This run uses the IHP SG13G2 PDK with a modified .lib file. The gates' delay, capacitance and power values were changed, so the results differ from those of the original IHP SG13G2. The other PDK files (.lef, .gds, wire RC) are unchanged.

## config.mk

```make
export PLATFORM = ihp-sg13g2
export DESIGN_NAME = pwm_ref_compare_flat
export DESIGN_NICKNAME = d
export VERILOG_FILES = /design/src/rtl/pwm_ref_compare_if.sv /design/src/rtl/pwm_ref_compare.sv /design/src/flat_wrapper.sv
export SDC_FILE = /design/constraint.sdc
export NUM_CORES = 1
export LEC_CHECK = 0
export ABC_AREA = 1
export BUFFER_PORTS_ARGS = -buffer_cell sg13g2_buf_1
export CAP_MARGIN = 20
export CELL_PAD_IN_SITES_DETAIL_PLACEMENT = 1
export CELL_PAD_IN_SITES_GLOBAL_PLACEMENT = 1
export CORE_AREA = 17 17 80 83
export CTS_CLUSTER_DIAMETER = 80
export DETAILED_ROUTE_END_ITERATION = 8
export DIE_AREA = 0 0 97 100
export LIB_FILES = /design/modified/sg13g2_stdcell_typ_1p20V_25C.lib
export PLACE_DENSITY_LB_ADDON = 0.12
export SETUP_SLACK_MARGIN = 0.1
export SYNTH_ARGS = -nofsm -noshare
export SYNTH_HDL_FRONTEND = slang
export SYNTH_SLANG_ARGS = --single-unit
```

## constraint.sdc

```tcl
create_clock -name clk -period 0.8 [get_ports clk]
set_clock_uncertainty 0.15 [all_clocks]
set_input_delay 0.12 -clock clk [delete_from_list [all_inputs] [get_ports clk]]
set_output_delay 0.12 -clock clk [all_outputs]
set_load 0.01 [all_outputs]
```

## src/rtl/pwm_ref_compare_if.sv

```systemverilog
// Duty-update handshake between the duty source (master) and the PWM comparator (slave).
interface pwm_ref_compare_if;
    logic [4:0] duty_in;
    logic       duty_valid;
    logic       duty_ready;

    modport master (output duty_in, output duty_valid, input duty_ready);
    modport slave  (input duty_in, input duty_valid, output duty_ready);
endinterface

```

## src/rtl/pwm_ref_compare.sv

```systemverilog
// PWM comparator: double-buffered duty, swapped only at the 20->0 wrap of the reference count.
// Optional complementary output with one-cycle dead time when PWM_COMPL_EN is defined.
module pwm_ref_compare #(
    parameter int PERIOD_MAX = 20,
    parameter int DUTY_MAX   = 21
) (
    input  logic             clk,
    input  logic             reset_n,
    input  logic             en,
    input  logic [4:0]       ref_cnt,
    pwm_ref_compare_if.slave duty_if,
    output logic             pwm_out,
`ifdef PWM_COMPL_EN
    output logic             pwm_out_n,
`endif
    output logic             period_start,
    output logic             duty_err
);

    localparam logic [4:0] LP_PERIOD_MAX = 5'(PERIOD_MAX);
    localparam logic [4:0] LP_DUTY_MAX   = 5'(DUTY_MAX);

    typedef enum logic {
        S_EMPTY = 1'b0,
        S_FULL  = 1'b1
    } state_t;

    state_t     r_state;
    state_t     w_state_next;
    logic [4:0] r_duty_act;
    logic [4:0] r_duty_pend;

    logic       w_bnd;
    logic       w_capture;
    logic       w_apply;
    logic       w_over;
    logic [4:0] w_duty_clamped;
    logic       w_cmp;

    // Counts above PERIOD_MAX never form a boundary; they just compare as-is.
    assign w_bnd          = en && (ref_cnt == LP_PERIOD_MAX);
    assign w_capture      = duty_if.duty_valid && (r_state == S_EMPTY);
    assign w_apply        = w_bnd && (r_state == S_FULL);
    assign w_over         = duty_if.duty_in > LP_DUTY_MAX;
    assign w_duty_clamped = w_over ? LP_DUTY_MAX : duty_if.duty_in;
    assign w_cmp          = ref_cnt < r_duty_act;

    always_ff @(posedge clk or negedge reset_n) begin
        if (!reset_n) begin
            r_state <= S_EMPTY;
        end else begin
            r_state <= w_state_next;
        end
    end

    always_comb begin
        w_state_next = r_state;
        case (r_state)
            S_EMPTY: if (duty_if.duty_valid) w_state_next = S_FULL;
            S_FULL:  if (w_bnd)              w_state_next = S_EMPTY;
            default: w_state_next = S_EMPTY;
        endcase
    end

    always_comb begin
        duty_if.duty_ready = 1'b0;
        case (r_state)
            S_EMPTY: duty_if.duty_ready = 1'b1;
            default: duty_if.duty_ready = 1'b0;
        endcase
    end

    // A capture in the boundary cycle lands in pending; it waits for the next wrap.
    always_ff @(posedge clk or negedge reset_n) begin
        if (!reset_n) begin
            r_duty_pend <= 5'd0;
            r_duty_act  <= 5'd0;
            duty_err    <= 1'b0;
        end else begin
            if (w_capture) begin
                r_duty_pend <= w_duty_clamped;
                if (w_over) begin
                    duty_err <= 1'b1;
                end
            end
            if (w_apply) begin
                r_duty_act <= r_duty_pend;
            end
        end
    end

`ifdef PWM_COMPL_EN
    logic r_cmp_d;

    always_ff @(posedge clk or negedge reset_n) begin
        if (!reset_n) begin
            r_cmp_d      <= 1'b0;
            pwm_out      <= 1'b0;
            pwm_out_n    <= 1'b0;
            period_start <= 1'b0;
        end else begin
            r_cmp_d      <= w_cmp;
            pwm_out      <= w_cmp & r_cmp_d;
            pwm_out_n    <= ~w_cmp & ~r_cmp_d;
            period_start <= w_bnd;
        end
    end
`else
    always_ff @(posedge clk or negedge reset_n) begin
        if (!reset_n) begin
            pwm_out      <= 1'b0;
            period_start <= 1'b0;
        end else begin
            pwm_out      <= w_cmp;
            period_start <= w_bnd;
        end
    end
`endif

endmodule
```

## src/flat_wrapper.sv

```systemverilog
// flat-port wrapper written by rule: the top's interface ports become plain ports
module pwm_ref_compare_flat 
#(
    parameter int PERIOD_MAX = 20,
    parameter int DUTY_MAX   = 21
)
  (clk, reset_n, en, ref_cnt, pwm_out, period_start, duty_err, duty_if_duty_in, duty_if_duty_valid, duty_if_duty_ready);
  pwm_ref_compare_if duty_if_i ();
  input  logic clk;
  input  logic reset_n;
  input  logic en;
  input  logic [4:0] ref_cnt;
  output logic pwm_out;
  output logic period_start;
  output logic duty_err;
  input wire logic [$bits(duty_if_i.duty_in)-1:0] duty_if_duty_in;
  input wire logic [$bits(duty_if_i.duty_valid)-1:0] duty_if_duty_valid;
  output wire logic [$bits(duty_if_i.duty_ready)-1:0] duty_if_duty_ready;
  assign duty_if_i.duty_in = duty_if_duty_in;
  assign duty_if_i.duty_valid = duty_if_duty_valid;
  assign duty_if_duty_ready = duty_if_i.duty_ready;
  pwm_ref_compare #(.PERIOD_MAX(PERIOD_MAX), .DUTY_MAX(DUTY_MAX)) u_core (.clk(clk), .reset_n(reset_n), .en(en), .ref_cnt(ref_cnt), .duty_if(duty_if_i), .pwm_out(pwm_out), .period_start(period_start), .duty_err(duty_err));
endmodule
```

## ihp-sg13g2_excerpts/config.mk

```make
# Some lines of ihp-sg13g2/config.mk
# A value set with ?= is a default, which the design's own settings replace.
export DONT_USE_CELLS += \
sg13g2_lgcp_1 \
sg13g2_sighold \
sg13g2_slgcp_1 \
sg13g2_dfrbp_2
export IO_PLACER_V ?= Metal2
export IO_PLACER_H ?= Metal3
export CORE_MARGIN ?= 17.5
export PLACE_DENSITY ?= 0.65
export MIN_ROUTING_LAYER    ?= Metal2
export MAX_ROUTING_LAYER    ?= Metal5
```

## ihp-sg13g2_excerpts/tech.lef

```lef
# Some lines of ihp-sg13g2/lef/sg13g2_tech.lef
LAYER Metal1
  TYPE ROUTING ;
  DIRECTION HORIZONTAL ;
  PITCH 0.42 ;
  WIDTH 0.16 ;
END Metal1
LAYER Metal2
  TYPE ROUTING ;
  DIRECTION VERTICAL ;
  PITCH 0.48 ;
  WIDTH 0.20 ;
END Metal2
LAYER Metal3
  TYPE ROUTING ;
  DIRECTION HORIZONTAL ;
  PITCH 0.42 ;
  WIDTH 0.20 ;
END Metal3
LAYER Metal4
  TYPE ROUTING ;
  DIRECTION VERTICAL ;
  PITCH 0.48 ;
  WIDTH 0.20 ;
END Metal4
LAYER Metal5
  TYPE ROUTING ;
  DIRECTION HORIZONTAL ;
  PITCH 0.42 ;
  WIDTH 0.20 ;
END Metal5
# Some lines of ihp-sg13g2/lef/sg13g2_stdcell.lef
SITE CoreSite
  CLASS CORE ;
  SIZE 0.48 BY 3.78 ;
END CoreSite
```

## ihp-sg13g2_excerpts/setRC.tcl

```tcl
# Some lines of ihp-sg13g2/setRC.tcl
# kohm/um and pF/um, for estimates until the routed wires are extracted.
set_layer_rc -layer Metal2 -resistance 2.53519E-03 -capacitance 1.69121E-04
set_layer_rc -layer Metal3 -resistance 1.54329E-03 -capacitance 1.82832E-04
set_layer_rc -layer Metal4 -resistance 6.31424E-04 -capacitance 1.66454E-04
set_layer_rc -layer Metal5 -resistance 6.84051E-04 -capacitance 8.57431E-05
set_wire_rc -signal -resistance 2.07259E-03 -capacitance 1.73072E-04
set_wire_rc -clock -resistance 2.48603E-03 -capacitance 1.44812E-04
```

## ihp-sg13g2_excerpts/modified/cells.lib

```liberty
/* modified .lib (not the original values) */
/* An excerpt, not the whole library; the values are the modified ones that the flow read. Cells:
   for some kinds of gate, the type with the most total area after synthesis of the first run. Some
   cells of the worst setup path after layout of the first run are included. Delay tables are given
   for some arcs of that path, cut to the rows and columns near its slews and loads. Of an arc's
   conditions, only those that set its delay on the path are kept. The other tables are samples, cut
   to their first index points. Everything else is left out. */
/* /design/modified/sg13g2_stdcell_typ_1p20V_25C.lib (modified) */
library (sg13g2_stdcell_typ_1p20V_25C) {
  delay_model : table_lookup;
  capacitive_load_unit (1,pf);
  leakage_power_unit : "1pW";
  time_unit : "1ns";
  voltage_unit : "1V";
  nom_voltage : 1.2;
  power_lut_template (POWER_7x7ds1) {
    variable_1 : input_transition_time;
    variable_2 : total_output_net_capacitance;
  }
  lu_table_template (TIMING_DELAY_7x7ds1) {
    variable_1 : input_net_transition;
    variable_2 : total_output_net_capacitance;
  }
  power_lut_template (passive_POWER_7x1ds1) {
    variable_1 : input_transition_time;
  }
  cell (sg13g2_a21o_1) {
    area : 12.7008;
    cell_leakage_power : 126.637;
    pin (X) {
      direction : "output";
      function : "((A1*A2)+B1)";
      max_capacitance : 0.3;
      timing () {
        related_pin : "A1";
        timing_sense : positive_unate;
        timing_type : combinational;
        cell_rise (TIMING_DELAY_7x7ds1) {
          index_1 ("0.0186, 0.0966");
          index_2 ("0.001, 0.0234, 0.039");
          values ( \
            "0.0605765, 0.113595, 0.146605", \
            "0.0874822, 0.140594, 0.173588" \
          );
        }
      }
    }
    pin (A1) {
      direction : "input";
      capacitance : 0.00307087;
    }
    pin (A2) {
      direction : "input";
      capacitance : 0.00317229;
    }
    pin (B1) {
      direction : "input";
      capacitance : 0.00297374;
    }
  }
  cell (sg13g2_buf_4) {
    area : 14.5152;
    pin (X) {
      direction : "output";
      function : "A";
      max_capacitance : 1.2;
      timing () {
        related_pin : "A";
        timing_sense : positive_unate;
        timing_type : combinational;
        cell_fall (TIMING_DELAY_7x7ds1) {
          index_1 ("0.0186, 0.0966");
          index_2 ("0.001, 0.0936");
          values ( \
            "0.0474579, 0.096251", \
            "0.0758823, 0.125442" \
          );
        }
      }
    }
    pin (A) {
      direction : "input";
      capacitance : 0.00418343;
    }
  }
  cell (sg13g2_dfrbpq_1) {
    area : 48.9888;
    cell_leakage_power : 275.679;
    pin (Q) {
      direction : "output";
      function : "IQ";
      max_capacitance : 0.3;
    }
    pin (CLK) {
      direction : "input";
      capacitance : 0.00310204;
      internal_power () {
        rise_power (passive_POWER_7x1ds1) {
          index_1 ("0.0186, 0.0966, 0.174");
          values ( \
            "0.00596527, 0.00575667, 0.00577093" \
          );
        }
      }
    }
    pin (D) {
      direction : "input";
      capacitance : 0.00158997;
    }
    pin (RESET_B) {
      direction : "input";
      capacitance : 0.00569706;
    }
    ff (IQ,IQN) {
      clear : "RESET_B'";
      clocked_on : "CLK";
      next_state : "D";
    }
  }
  cell (sg13g2_dfrbpq_2) {
    area : 50.8032;
    pin (Q) {
      direction : "output";
      function : "IQ";
      max_capacitance : 0.6;
      timing () {
        related_pin : "CLK";
        timing_sense : non_unate;
        timing_type : rising_edge;
        cell_fall (TIMING_DELAY_7x7ds1) {
          index_1 ("0.0186, 0.0966, 0.174");
          index_2 ("0.001, 0.0468, 0.078");
          values ( \
            "0.170132, 0.233752, 0.269513", \
            "0.20846, 0.272007, 0.307806", \
            "0.234282, 0.297824, 0.333627" \
          );
        }
      }
    }
    pin (CLK) {
      direction : "input";
      capacitance : 0.00311255;
    }
    pin (D) {
      direction : "input";
      capacitance : 0.00159407;
    }
    pin (RESET_B) {
      direction : "input";
      capacitance : 0.00574641;
    }
    ff (IQ,IQN) {
      clear : "RESET_B'";
      clocked_on : "CLK";
      next_state : "D";
    }
  }
  cell (sg13g2_inv_1) {
    area : 5.4432;
    cell_leakage_power : 69.9336;
    pin (Y) {
      direction : "output";
      function : "!(A)";
      max_capacitance : 0.3;
      timing () {
        related_pin : "A";
        timing_sense : negative_unate;
        timing_type : combinational;
        cell_fall (TIMING_DELAY_7x7ds1) {
          index_1 ("0.0186, 0.0966, 0.174");
          index_2 ("0.001, 0.0234, 0.039");
          values ( \
            "0.0121291, 0.0440104, 0.0650309", \
            "0.0242074, 0.0718885, 0.094844", \
            "0.0307481, 0.092656, 0.119665" \
          );
        }
      }
    }
    pin (A) {
      direction : "input";
      capacitance : 0.00212191;
    }
  }
  cell (sg13g2_inv_4) {
    area : 10.8864;
    pin (Y) {
      direction : "output";
      function : "!(A)";
      max_capacitance : 1.2;
      timing () {
        related_pin : "A";
        timing_sense : negative_unate;
        timing_type : combinational;
        cell_rise (TIMING_DELAY_7x7ds1) {
          index_1 ("0.0186, 0.0966, 0.174");
          index_2 ("0.001, 0.0936, 0.156");
          values ( \
            "0.0101931, 0.0514899, 0.0779678", \
            "0.0189503, 0.0773626, 0.104865", \
            "0.0231622, 0.0978074, 0.128615" \
          );
        }
      }
    }
    pin (A) {
      direction : "input";
      capacitance : 0.00830361;
    }
  }
  cell (sg13g2_nand2_1) {
    area : 7.2576;
    cell_leakage_power : 86.1203;
    pin (Y) {
      direction : "output";
      function : "!(A*B)";
      max_capacitance : 0.3;
      internal_power () {
        related_pin : "B";
        rise_power (POWER_7x7ds1) {
          index_1 ("0.0186, 0.0966, 0.174");
          index_2 ("0.001, 0.0234");
          values ( \
            "0.00138107, 0.00148553", \
            "0.00127306, 0.00138915", \
            "0.00135543, 0.00134549" \
          );
        }
      }
    }
    pin (A) {
      direction : "input";
      capacitance : 0.00239532;
    }
    pin (B) {
      direction : "input";
      capacitance : 0.00247184;
    }
  }
  cell (sg13g2_nand3_1) {
    area : 9.072;
    pin (Y) {
      direction : "output";
      function : "!(A*B*C)";
      max_capacitance : 0.3;
      timing () {
        related_pin : "A";
        timing_sense : negative_unate;
        timing_type : combinational;
        cell_fall (TIMING_DELAY_7x7ds1) {
          index_1 ("0.0186, 0.0966");
          index_2 ("0.001, 0.0234");
          values ( \
            "0.0364616, 0.149602", \
            "0.0576191, 0.180177" \
          );
        }
      }
    }
    pin (A) {
      direction : "input";
      capacitance : 0.00239021;
    }
    pin (B) {
      direction : "input";
      capacitance : 0.00249788;
    }
    pin (C) {
      direction : "input";
      capacitance : 0.00247271;
    }
  }
  cell (sg13g2_nor2_1) {
    area : 7.2576;
    cell_leakage_power : 63.8511;
    pin (Y) {
      direction : "output";
      function : "!(A+B)";
      max_capacitance : 0.3;
      timing () {
        related_pin : "A";
        timing_sense : negative_unate;
        timing_type : combinational;
        cell_rise (TIMING_DELAY_7x7ds1) {
          index_1 ("0.0186, 0.0966");
          index_2 ("0.001, 0.0234, 0.039");
          values ( \
            "0.0419479, 0.172917, 0.262696", \
            "0.0656106, 0.20404, 0.294121" \
          );
        }
      }
    }
    pin (A) {
      direction : "input";
      capacitance : 0.00252376;
    }
    pin (B) {
      direction : "input";
      capacitance : 0.00242282;
    }
  }
  cell (sg13g2_o21ai_1) {
    area : 9.072;
    cell_leakage_power : 119.042;
    pin (Y) {
      direction : "output";
      function : "!((A1+A2)*B1)";
      max_capacitance : 0.3;
      timing () {
        related_pin : "B1";
        timing_sense : negative_unate;
        timing_type : combinational;
        when : "(!A1 * A2)";
        cell_rise (TIMING_DELAY_7x7ds1) {
          index_1 ("0.0186, 0.0966, 0.174");
          index_2 ("0.001, 0.0234");
          values ( \
            "0.0196585, 0.0778973", \
            "0.037494, 0.110442", \
            "0.0468842, 0.137588" \
          );
        }
      }
      internal_power () {
        related_pin : "B1";
        rise_power (POWER_7x7ds1) {
          index_1 ("0.0186, 0.0966");
          index_2 ("0.001, 0.0234");
          values ( \
            "0.00100116, 0.00130476", \
            "0.000910496, 0.00116523" \
          );
        }
      }
    }
    pin (A1) {
      direction : "input";
      capacitance : 0.00330412;
    }
    pin (A2) {
      direction : "input";
      capacitance : 0.00327379;
    }
    pin (B1) {
      direction : "input";
      capacitance : 0.00314544;
    }
  }
}
```

# results with the modified .lib
==> Word-level counts from Yosys, hierarchy flattened <==
Cells that the tools add are included.
Widths: inputs -> output; s select.
{ "word_totals": {"ff_bits": 14, "input_bits": 14, "output_inout_bits": 4, "elab_cells": 19} }
{ "op_classes": {"magnitude_cmp": 2, "n_eq_ne": 1, "n_mux": 5, "bitwise_logic": 1, "reduce_logical": 4} }
{ "ops": {"columns": ["op", "n"], "rows": [
  ["$eq 5x5->1 const B", 1],
  ["$gt 5x5->1 const B", 1],
  ["$lt 5x5->1", 1],
  ["$mux 5", 1],
  ["$logic_and 1x1->1", 3],
  ["$mux 1", 3],
  ["$pmux 1 s2", 1],
  ["$reduce_and 2->1", 1],
  ["$not 1->1", 1]
]} }

==> Longest topological paths before layout <==
Gate-level depths: netlist of the first run.
{ "depth": {"ltp_word": 4, "depth_mapped": 8, "depth_no_buf": 8} }

==> Least setup slack after synthesis of the first run <==
OpenSTA, ideal clock, no wires.
{ "synth_path": {"path_type": "flip-flop to flip-flop", "start": "reg u_core.r_state", "end": "reg u_core.r_duty_pend[1]", "setup_ns": 0.117, "t_arrival_ns": 0.501, "required_time_ns": 0.533, "path_slack_ns": 0.032, "path_stages_with_launch": 7, "path_buffers": 0, "period_less_slack_ns": 0.768, "path_cell_list": "dfrbpq_1 > inv_1 > nand2_2 > inv_2 > nand3_1 > o21ai_1 > inv_1"} }
{ "synth_between": {"elab_chain_len": 2} }
{ "synth_lines": {"columns": ["element", "line", "rtl"], "rows": [
  ["start: declaration", "pwm_ref_compare.sv:28", "state_t r_state;"],
  ["start signal: assignment", "pwm_ref_compare.sv:52", "r_state <= w_state_next;"],
  ["$not 1->1", "pwm_ref_compare.sv:42", "assign w_capture = duty_if.duty_valid && (r_state == S_EMPTY);"],
  ["$logic_and 1x1->1", "pwm_ref_compare.sv:42", null],
  ["end signal: assignment", "pwm_ref_compare.sv:81", "r_duty_pend <= w_duty_clamped;"],
  ["end: declaration", "pwm_ref_compare.sv:31", "logic [4:0] r_duty_pend;"]
]} }
Every way passes these cells.
A chain may end at the register's enable or synchronous reset.

==> Worst setup path in the final report of the first run <==
Same ends and word-level chain as after synthesis.

==> Cells and area after synthesis of the first run, for the excerpt's cell types <==
{ "synth_cell_usage": {"columns": ["lib_cell", "n", "area_um2"], "rows": [
  ["dfrbpq_1", 14, 685.8],
  ["nand2_1", 24, 174.2],
  ["o21ai_1", 8, 72.6],
  ["inv_1", 13, 70.8],
  ["nor2_1", 4, 29.0],
  ["nand3_1", 3, 27.2],
  ["a21o_1", 1, 12.7],
  ["inv_4", 1, 10.9],
  ["other types (6)", 15, 152.4],
  ["all cells", 83, 1235.6]
]} }

==> Slew, load and delay along the final worst setup path of the first run <==
Extracted parasitics: loads include the wires, and delays are computed at the effective capacitance, not at the whole load.
{ "layout_launch": {"path_type": "flip-flop to flip-flop", "launch_clk_at_ns": 0.1278} }
{ "layout_arcs": {"columns": ["lib_cell", "pins", "edge_in_out", "wire_delay_in_ns", "input_slew_ns", "fanout", "load_cap_pF", "cell_delay_ns", "t_out_ns"], "rows": [
  ["dfrbpq_2", "CLK to Q", "rise to fall", 0.0000, 0.0539, 3, 0.0207, 0.2147, 0.3425],
  ["inv_4", "A to Y", "fall to rise", 0.0001, 0.0452, 3, 0.0116, 0.0186, 0.3612],
  ["nand2_2", "A to Y", "rise to fall", 0.0000, 0.0144, 2, 0.0092, 0.0368, 0.3982],
  ["inv_2", "A to Y", "fall to rise", 0.0001, 0.0316, 3, 0.0186, 0.0290, 0.4272],
  ["nand3_1", "A to Y", "rise to fall", 0.0002, 0.0278, 1, 0.0064, 0.0665, 0.4939],
  ["buf_4", "A to X", "fall to fall", 0.0000, 0.0624, 4, 0.0180, 0.0724, 0.5664],
  ["o21ai_1", "B1 to Y", "fall to rise", 0.0003, 0.0223, 1, 0.0029, 0.0255, 0.5922],
  ["inv_1", "A to Y", "rise to fall", 0.0000, 0.0491, 1, 0.0024, 0.0192, 0.6114]
]} }
{ "layout_capture": {"t_arrival_ns": 0.6114, "required_time_ns": 0.6781, "path_slack_ns": 0.0666} }

# results with the modified .lib
==> flow_metrics.py, run 1 <==
metrics = {
    "clock_tree": {
        "cts-htree-levels": 1,
        "clk_latency_ns": 0.13,
        "clock_tree.root_cell": "buf_2",
        "cts_sinks": 14,
        "clockBufferDepth": 2,
        "cts_tree": "built",
        "path_clk_slew_ns": 0.06,
        "numCtsBuffers": 3,
    },
    "timing": {
        "finalHoldViolCount": 0,
        "rsz0062_at_grt": "true",
        "layout_min_cycle_time_ns": 0.7333,
        "drv_slew": 0,
        "period_share": 0.9167,
        "drv_fanout": 0,
        "fin_tns_setup_ns": 0,
        "tightestPinTransition_ns": 0.1328,
        "slew_headroom": 0.9470,
        "timing.fmax_mhz": 1364,
        "setup_viol": 0,
    },
    "worst_setup_path": {
        "required_ns": 0.68,
        "rr_startpoint": "u_core.r_state",
        "reg2reg_to": "u_core.r_duty_pend[1]",
        "critical_path_class": "reg -> reg",
        "r2r_cells": 7,
        "crit_path_start_kind": "flop",
        "arrival_ns": 0.61,
        "reg2reg_slack_ns": 0.07,
        "cp_max_fo": 4,
        "endpoint_kind": "flop",
    },
    "synthesis": {
        "ys_seq_area_frac": 0.5551,
        "syn_area_per_cell_um2": 14.89,
        "synth_fp_nets": 97,
        "synthCells": 83,
        "synth_top_cell_by_area": "dfrbpq_1",
        "ys_warn_count": 1,
        "synthesis.area_um2": 1236,
        "yosysUniqueCellTypes": 14,
        "ys_seq_elements": 14,
        "yosysTopAreaCellShare": 0.5551,
        "synth.area.top_cells": "dfrbpq_1, nand2_1, o21ai_1",
    },
    "floorplanning": {
        "taps": 0,
        "die_area_um2": 9700,
        "pin_count": 18,
        "die_h_um": 100,
        "start_util": 0.3274,
        "die_w_um": 97,
        "core_area_um2": 3774,
        "rows": 16,
    },
    "layout": {
        "area_growth_syn_to_layout_pct": 29.22,
        "nNetsFinal": 135,
        "n_antenna_cell": 0,
        "fill_cells": 287,
        "utilization": 0.4231,
        "drive_above_1_share": 0.2083,
    },
    "drt": {
        "wl_per_cell_um": 18.71,
        "ant_nets": 0,
        "routed_wl_mm": 2.245,
        "drt_iter0_markers": 34,
        "via_per_inst": 4.908,
        "drc": 0,
        "drt_first_pass_iters": 3,
        "vias": 589,
    },
    "power": {
        "vdd_ir_drop_max_mv": 4.772,
        "p_leak_nw": 81.02,
        "p_per_area_nw_per_um2": 836.0,
    },
    "grt": {
        "busiest_layer": "Metal2",
        "grt_pass1_wl_mm": 3.816,
        "antenna_found_initial": 0,
        "grt_pass1_vias": 679,
        "gr-usage-metal2": 0.1113,
        "grt_max_degree": 9,
        "grt-ovfl-total": 0,
        "grt_use_total": 0.03766,
        "use_metal4": 0,
        "grtUsagemetal3": 0.04899,
    },
    "place": {
        "place_hpwl_mm": 1.831,
        "io_buffers": 17,
        "place_congestion": 0.4785,
    },
    "outcome": {
        "status": "finished clean",
    },
    "hold_path": {
        "hp-class": "in -> reg",
        "min-delay-start": "duty_if_duty_in[0]",
        "whs_endpoint": "u_core.r_duty_pend[0]",
        "min_path_cells": 3,
    },
    "flow_run": {
        "cap_viol_max_count": 0,
    },
}
cell families (layout without fill, tap and decap cells):
| kind of cell | Yosys count | in the layout | share of synthesized area |
|---|---|---|---|
| AOI/OAI and AO/OA | 9 | 9 | 0.06902 |
| DFF | 14 | 14 | 0.5551 |
| and+or+nand+nor | 45 | 45 | 0.3040 |
| buffers and inverters | 15 | 52 | 0.07195 |
power breakdown:
part / internal, mW / switching (mW)
registers: 0.688 / 0.0795
clock network: 0.0545 / 0.134
logic: 0.172 / 0.208
total: 0.914 / 0.421
per-layer routing:
metal	vias to the layer above	wire length, µm
Metal1	350	-
Metal2	235	1386
Metal3	4	852
Metal4	0	6
Metal5	-	0
stage by stage:
stage	setup slack [ns]	power, mW	std cells	cell area [µm²]	hold WS (ns)
2_1_floorplan	0.07718	0.9408	83	1243	0.05795
3_3_place_gp	0.02572	1.073	107	1421	0.1123
3_5_place_dp	0.009655	1.081	107	1421	0.1142
4_1_cts	0.07612	1.305	117	1550	0.006808
5_1_grt	0.03484	1.458	120	1597	0.01063
6_report	0.06665	1.335	120	1597	0.009487
synth_stat cells:
cell / number
inv_1: 13
nor2_1: 4
nand2b_1: 3
nand2_2: 3
dfrbpq_1: 14
nand2_1: 24
o21ai_1: 8
inv_4: 1
nand4_1: 5
nor2_2: 2
inv_2: 1
nand3_1: 3
nor2b_1: 1
a21o_1: 1
cell usage in the layout (no fill, tap or decap), drive strengths merged:
cell type / netlist / routed
nor2b: 1 / 1
nand2: 27 / 27
a21o: 1 / 1
dlygate4sd3: 0 / 2
nand4: 5 / 5
inv: 15 / 16
nand3: 3 / 3
nand2b: 3 / 3
dfrbpq: 14 / 14
nor2: 6 / 6
o21ai: 8 / 8
buf: 0 / 34
critical path, stage by stage, from the launching register on:
cell,delay [ns]
dfrbpq_2,0.21
inv_4,0.02
nand2_2,0.04
inv_2,0.03
nand3_1,0.07
buf_4,0.07
o21ai_1,0.03
inv_1,0.02
final cells by class:
class                           count  area, µm²  area share
Clock buffer                        3      27.22     0.01705
Clock inverter                      1      5.443    0.003409
Inverter                           15      96.16     0.06023
Multi-Input combinational cell     54      471.7      0.2955
Sequential cell                    14      689.5      0.4318
Timing Repair Buffer               33      306.6      0.1920
what timing repair did:
item,CTS,global route
hold buffers,2,0
pin swaps,2,6
gates resized for setup,5,5
hold endpoints to repair,2,0
setup buffers,4,3
endpoints found under the setup margin,12,14
state kept, by name, summed over array words and instances, names as in the netlist:
signal and cells:
u_core.r_state 1, u_core.period_start 1, u_core.duty_err 1, u_core.r_duty_act 5, u_core.pwm_out 1, u_core.r_duty_pend 5
how the worst max path moves through the flow:
stage | endpoint | cells after the start | from
after floorplan | u_core.r_duty_pend[1] | 6 | u_core.r_state
after global placement | u_core.r_duty_act[3] | 6 | ref_cnt[4]
after CTS | u_core.r_duty_pend[2] | 6 | u_core.r_state
after global routing | u_core.r_duty_pend[2] | 6 | u_core.r_state
final | u_core.r_duty_pend[1] | 7 | u_core.r_state
after detailed placement | u_core.r_duty_act[1] | 6 | ref_cnt[4]
(Power assumes the default switching activity.)
==> run 2, diff against run 1 <==
--- a/config.mk
+++ b/config.mk
@@ -6,7 +6,7 @@
 export NUM_CORES = 1
 export LEC_CHECK = 0
 export ABC_AREA = 1
-export BUFFER_PORTS_ARGS = -buffer_cell sg13g2_buf_1
+export BUFFER_PORTS_ARGS = -buffer_cell sg13g2_buf_2
 export CAP_MARGIN = 20
 export CELL_PAD_IN_SITES_DETAIL_PLACEMENT = 1
 export CELL_PAD_IN_SITES_GLOBAL_PLACEMENT = 1
# results with the modified .lib
==> flow_metrics.py, run 2 (synthesis gave the netlist of run 1 again) <==
metrics = {
    "power": {
        "vdd_ir_drop_max_mv": 7.629,
        "fin_total_pwr_mw": 1.358,
        "p_leak_nw": 80.27,
        "p_per_area_nw_per_um2": 815.4,
    },
    "grt": {
        "grt-ovfl-total": 0,
        "antenna_found_initial": 0,
        "grt_pass1_wl_mm": 3.866,
        "grt_pass1_vias": 652,
        "grt_use_total": 0.03822,
        "grt_max_degree": 9,
    },
    "drt": {
        "via_per_inst": 4.854,
        "routed_wl_mm": 2.361,
        "ant_nets": 0,
        "drt_iter0_markers": 39,
        "drt_first_pass_iters": 4,
        "drc": 0,
        "wl_per_cell_um": 19.20,
        "vias": 597,
    },
    "clock_tree": {
        "numCtsBuffers": 3,
        "cts_tree": "built",
        "clk_latency_ns": 0.14,
        "cts_sinks": 14,
        "clockBufferDepth": 2,
        "clock_tree.root_cell": "buf_2",
        "cts-htree-levels": 1,
        "path_clk_slew_ns": 0.06,
    },
    "timing": {
        "fin_tns_setup_ns": 0,
        "layout_min_cycle_time_ns": 0.7326,
        "drv_fanout": 0,
        "tightestPinTransition_ns": 0.1152,
        "timing.fmax_mhz": 1365,
        "finalHoldViolCount": 0,
        "slew_headroom": 0.9541,
        "rsz0062_at_grt": "true",
        "drv_slew": 0,
        "fin_ws_ns": 0.06735,
        "setup_viol": 0,
        "period_share": 0.9158,
    },
    "floorplanning": {
        "die_w_um": 97,
        "pin_count": 18,
        "taps": 0,
        "start_util": 0.3274,
        "die_h_um": 100,
        "die_area_um2": 9700,
        "core_area_um2": 3774,
        "rows": 16,
    },
    "layout": {
        "drive_above_1_share": 0.3740,
        "area_growth_syn_to_layout_pct": 34.80,
        "fill_cells": 283,
        "layout_commonest_cell": "buf_2",
        "mostFrequentLayoutCells": "buf_2, nand2_1, dfrbpq_1",
        "design_area_um2": 1666,
        "reg.largest.list": "u_core.r_duty_act x5, u_core.r_duty_pend x5",
        "n_antenna_cell": 0,
        "utilization": 0.4413,
        "nNetsFinal": 138,
    },
    "place": {
        "io_buffers": 17,
        "dp_slack_ns": 0.002072,
        "place_congestion": 0.4682,
        "place_hpwl_mm": 1.905,
        "dpl_cell_area_um2": 1453,
    },
    "worst_setup_path": {
        "cpPeakStageDelay_ns": 0.22,
        "rr_startpoint": "u_core.r_state",
        "endpoint_kind": "flop",
        "slowest_stage": "dfrbpq_2",
        "arrival_ns": 0.62,
        "required_ns": 0.69,
        "reg2reg_slack_ns": 0.07,
        "r2r_cells": 7,
        "critical_path_class": "reg -> reg",
        "worstPathCellList": "inv_4, nand2_2, inv_4, nand3_1, buf_4, o21ai_1, inv_1",
        "crit_path_start_kind": "flop",
        "reg2reg_to": "u_core.r_duty_pend[1]",
        "cp_max_fo": 4,
        "critPathMostFrequentCell": "inv_4",
    },
    "flow_run": {
        "cap_viol_max_count": 0,
    },
    "outcome": {
        "status": "finished clean",
    },
    "hold_path": {
        "min-delay-start": "ref_cnt[4]",
        "hp-class": "in -> reg",
        "whs_endpoint": "u_core.pwm_out",
        "min_path_cells": 3,
    },
}
run 2: critical path: cells and delay by family (launching register included):
family	cells	cell delay, ns
flops	1	0.22
simple gates	2	0.12
compound gates	1	0.03
buf+inv	4	0.13
run 2: where the power goes:
| part | switching, mW | total [mW] | internal, mW |
|---|---|---|---|
| Clock | 0.147 | 0.202 | 0.0548 |
| Combinational | 0.213 | 0.385 | 0.172 |
| Sequential | 0.0850 | 0.771 | 0.686 |
| Total | 0.445 | 1.36 | 0.913 |
run 2: worst max path at each step:
stage	from	end	slack, ns	cells past startpoint
detailed placement	ref_cnt[1]	u_core.r_duty_act[1]	0.002	7
global route	u_core.r_state	u_core.r_duty_pend[0]	0.01	6
finish	u_core.r_state	u_core.r_duty_pend[1]	0.07	7
floorplan	u_core.r_state	u_core.r_duty_pend[1]	0.08	6
global placement	u_core.r_state	u_core.r_duty_pend[1]	0.02	6
CTS	u_core.r_state	u_core.r_duty_act[1]	0.06	3
run 2: routing by layer:
layer   routed length [µm]  vias to the layer above  global-route usage
Metal5                   0                        -                   0
Metal4                   5                        0                   0
Metal3                 847                        2             0.04633
Metal2                1507                      245              0.1177
Metal1                   -                      350                   -
run 2: repair_timing:
item,4_1_cts,5_1_grt
endpoints found under the hold margin,3,0
hold buffers,3,0
pin swaps,4,3
setup buffers,7,4
resized for setup,6,7
endpoints found under the setup margin,11,14
run 2: cell type report:
| cell class | count | area [µm²] | share of cell area |
|---|---|---|---|
| clock buffers | 3 | 27.22 | 0.01634 |
| clock inverters | 1 | 5.443 | 0.003268 |
| inverters | 15 | 99.79 | 0.05991 |
| multi-input cells | 54 | 493.5 | 0.2963 |
| flip-flops and latches | 14 | 687.7 | 0.4129 |
| repair buffers | 36 | 352.0 | 0.2113 |
run 2: through the flow:
step | hold slack (ns) | instances
floorplan | 0.05795 | 83
global placement | 0.1124 | 105
detailed placement | 0.1172 | 105
CTS | 0.003475 | 119
global route | 0.006072 | 123
finish | 0.004832 | 123
==> run 3, diff against run 2 <==
--- a/config.mk
+++ b/config.mk
@@ -11,9 +11,11 @@
 export CELL_PAD_IN_SITES_DETAIL_PLACEMENT = 1
 export CELL_PAD_IN_SITES_GLOBAL_PLACEMENT = 1
 export CORE_AREA = 17 17 80 83
+export CTS_BUF_LIST = sg13g2_buf_4
 export CTS_CLUSTER_DIAMETER = 80
 export DETAILED_ROUTE_END_ITERATION = 8
 export DIE_AREA = 0 0 97 100
+export GPL_TIMING_DRIVEN = 0
 export LIB_FILES = /design/modified/sg13g2_stdcell_typ_1p20V_25C.lib
 export PLACE_DENSITY_LB_ADDON = 0.12
 export SETUP_SLACK_MARGIN = 0.1
# results with the modified .lib
==> flow_metrics.py, run 3 (synthesis gave the netlist of run 1 again) <==
metrics = {
    "timing": {
        "finalHoldViolCount": 0,
        "rsz0062_at_grt": "true",
        "tightestPinTransition_ns": 0.1914,
        "drv_fanout": 0,
        "slew_headroom": 0.9236,
        "drv_slew": 0,
        "layout_min_cycle_time_ns": 0.7421,
        "timing.fmax_mhz": 1348,
        "setup_viol": 0,
        "period_share": 0.9276,
    },
    "layout": {
        "fill_cells": 280,
        "utilization": 0.4337,
        "area_growth_syn_to_layout_pct": 32.45,
        "nNetsFinal": 136,
        "reg.largest.list": "u_core.r_duty_act x5, u_core.r_duty_pend x5",
        "n_antenna_cell": 0,
        "multi_input_area_um2": 489.9,
        "finalNonFillerCells": 121,
        "drive_above_1_share": 0.3554,
        "ff_latch_area_um2": 689.5,
        "layout_commonest_cell": "buf_2",
        "design_area_um2": 1637,
        "mostFrequentLayoutCells": "buf_2, nand2_1, inv_1",
    },
    "worst_setup_path": {
        "critical_path_class": "reg -> reg",
        "required_ns": 0.66,
        "cpPeakStageDelay_ns": 0.20,
        "critical_path_buf_inv_count": 2,
        "crit_path_start_kind": "flop",
        "endpoint_kind": "flop",
        "arrival_ns": 0.61,
        "worstPathCellList": "buf_2, buf_2, nand4_1, nand2_2",
        "cp_max_fo": 5,
        "critPathMostFrequentCell": "buf_2",
        "critical-path-top-delay-family": "flip-flops",
        "slowest_stage": "dfrbpq_2",
    },
    "clock_tree": {
        "cts_tree": "built",
        "cts-htree-levels": 1,
        "cts_sinks": 14,
        "path_clk_slew_ns": 0.04,
        "numCtsBuffers": 3,
        "clockBufferDepth": 2,
        "clock_tree.root_cell": "buf_4",
        "clk_latency_ns": 0.13,
    },
    "floorplanning": {
        "die_h_um": 100,
        "start_util": 0.3274,
        "die_w_um": 97,
        "die_area_um2": 9700,
        "rows": 16,
        "pin_count": 18,
        "core_area_um2": 3774,
        "taps": 0,
    },
    "power": {
        "p_comb_frac": 0.273,
        "p_clk_frac": 0.180,
        "p_sw_frac": 0.3159,
        "netSwitchingPower_mw": 0.4396,
        "seqPwrFrac": 0.547,
        "p_per_area_nw_per_um2": 850.2,
        "internal-power_mw": 0.9517,
        "p_leak_nw": 81.00,
        "vdd_ir_drop_max_mv": 5.746,
        "fin_total_pwr_mw": 1.391,
    },
    "place": {
        "dp_cells": 102,
        "dpl_cell_area_um2": 1412,
        "place_congestion": 0.4685,
        "io_buffers": 17,
    },
    "drt": {
        "vias": 599,
        "metal2_length_mm": 1.416,
        "metal4_length_um": 3,
        "drt_first_pass_iters": 4,
        "drt_iter0_markers": 14,
        "wl_metal3_um": 893,
        "ant_nets": 0,
        "routed.top_layer": "Metal4",
        "drc": 0,
        "routed_wl_mm": 2.313,
        "via_per_inst": 4.950,
        "wl_per_cell_um": 19.12,
    },
    "hold_path": {
        "hp-class": "in -> reg",
    },
    "grt": {
        "antenna_found_initial": 0,
        "grt_pass1_wl_mm": 3.700,
        "grt_max_degree": 9,
        "grt_pass1_vias": 657,
        "grt_use_total": 0.03633,
        "grt-ovfl-total": 0,
    },
    "outcome": {
        "status": "finished clean",
    },
    "flow_run": {
        "cap_viol_max_count": 0,
    },
}
-- run 3: what timing repair did --
action,CTS,global route
gates resized for setup,5,8
setup endpoints to repair,11,11
pin swaps,2,1
setup buffers,9,4
hold buffers,2,0
cloned,0,0
endpoints found under the hold margin,2,0
-- run 3: worst register-to-register path, stage by stage, from the launching register on --
cell and delay [ns]:
dfrbpq_2 0.20, buf_2 0.06, buf_2 0.07, nand4_1 0.10, nand2_2 0.04
-- run 3: worst paths after layout --
kind,from,end,slack [ns],depth (start not counted)
min reg2reg,u_core.r_duty_act[0],u_core.r_duty_act[0],0.12,2
min,duty_if_duty_in[0],u_core.r_duty_pend[0],0.006,3
min in group asynchronous,reset_n,u_core.r_duty_pend[4],0.16,2
max,u_core.r_state,u_core.r_duty_act[1],0.06,4
max reg2reg,u_core.r_state,u_core.r_duty_act[1],0.06,4
max in group asynchronous,reset_n,u_core.r_duty_act[0],0.27,2
-- run 3: power by group through the flow --
stage	sequential (mW)	clock, mW	combinational [mW]
2_1_floorplan	0.762	0	0.178
3_3_place_gp	0.780	0	0.280
3_5_place_dp	0.781	0	0.292
4_1_cts	0.763	0.259	0.351
5_1_grt	0.783	0.287	0.432
6_report	0.762	0.250	0.380
-- run 3: routing by layer --
layer | up-vias | global-route usage
Metal1 | 347 | -
Metal2 | 250 | 0.1044
Metal3 | 2 | 0.04937
Metal4 | 0 | 0
Metal5 | - | 0
-- run 3: layout make-up --
class	count	area share
flip-flops and latches	14	0.4213
repair buffers	34	0.1896
inverters	15	0.05987
clock buffers	3	0.02661
clock inverters	1	0.003326
multi-input cells	54	0.2993
-- run 3: stage by stage --
stage                     hold WS [ns]  TNS (ns)  worst slack [ns]
after global placement          0.1106   -0.3048          -0.04972
final                         0.005651         0           0.05790
after global routing          0.002089         0           0.02395
after detailed placement        0.1125   -0.3617          -0.05506
after floorplan                0.05795         0           0.07718
after CTS                     0.003120         0           0.06914
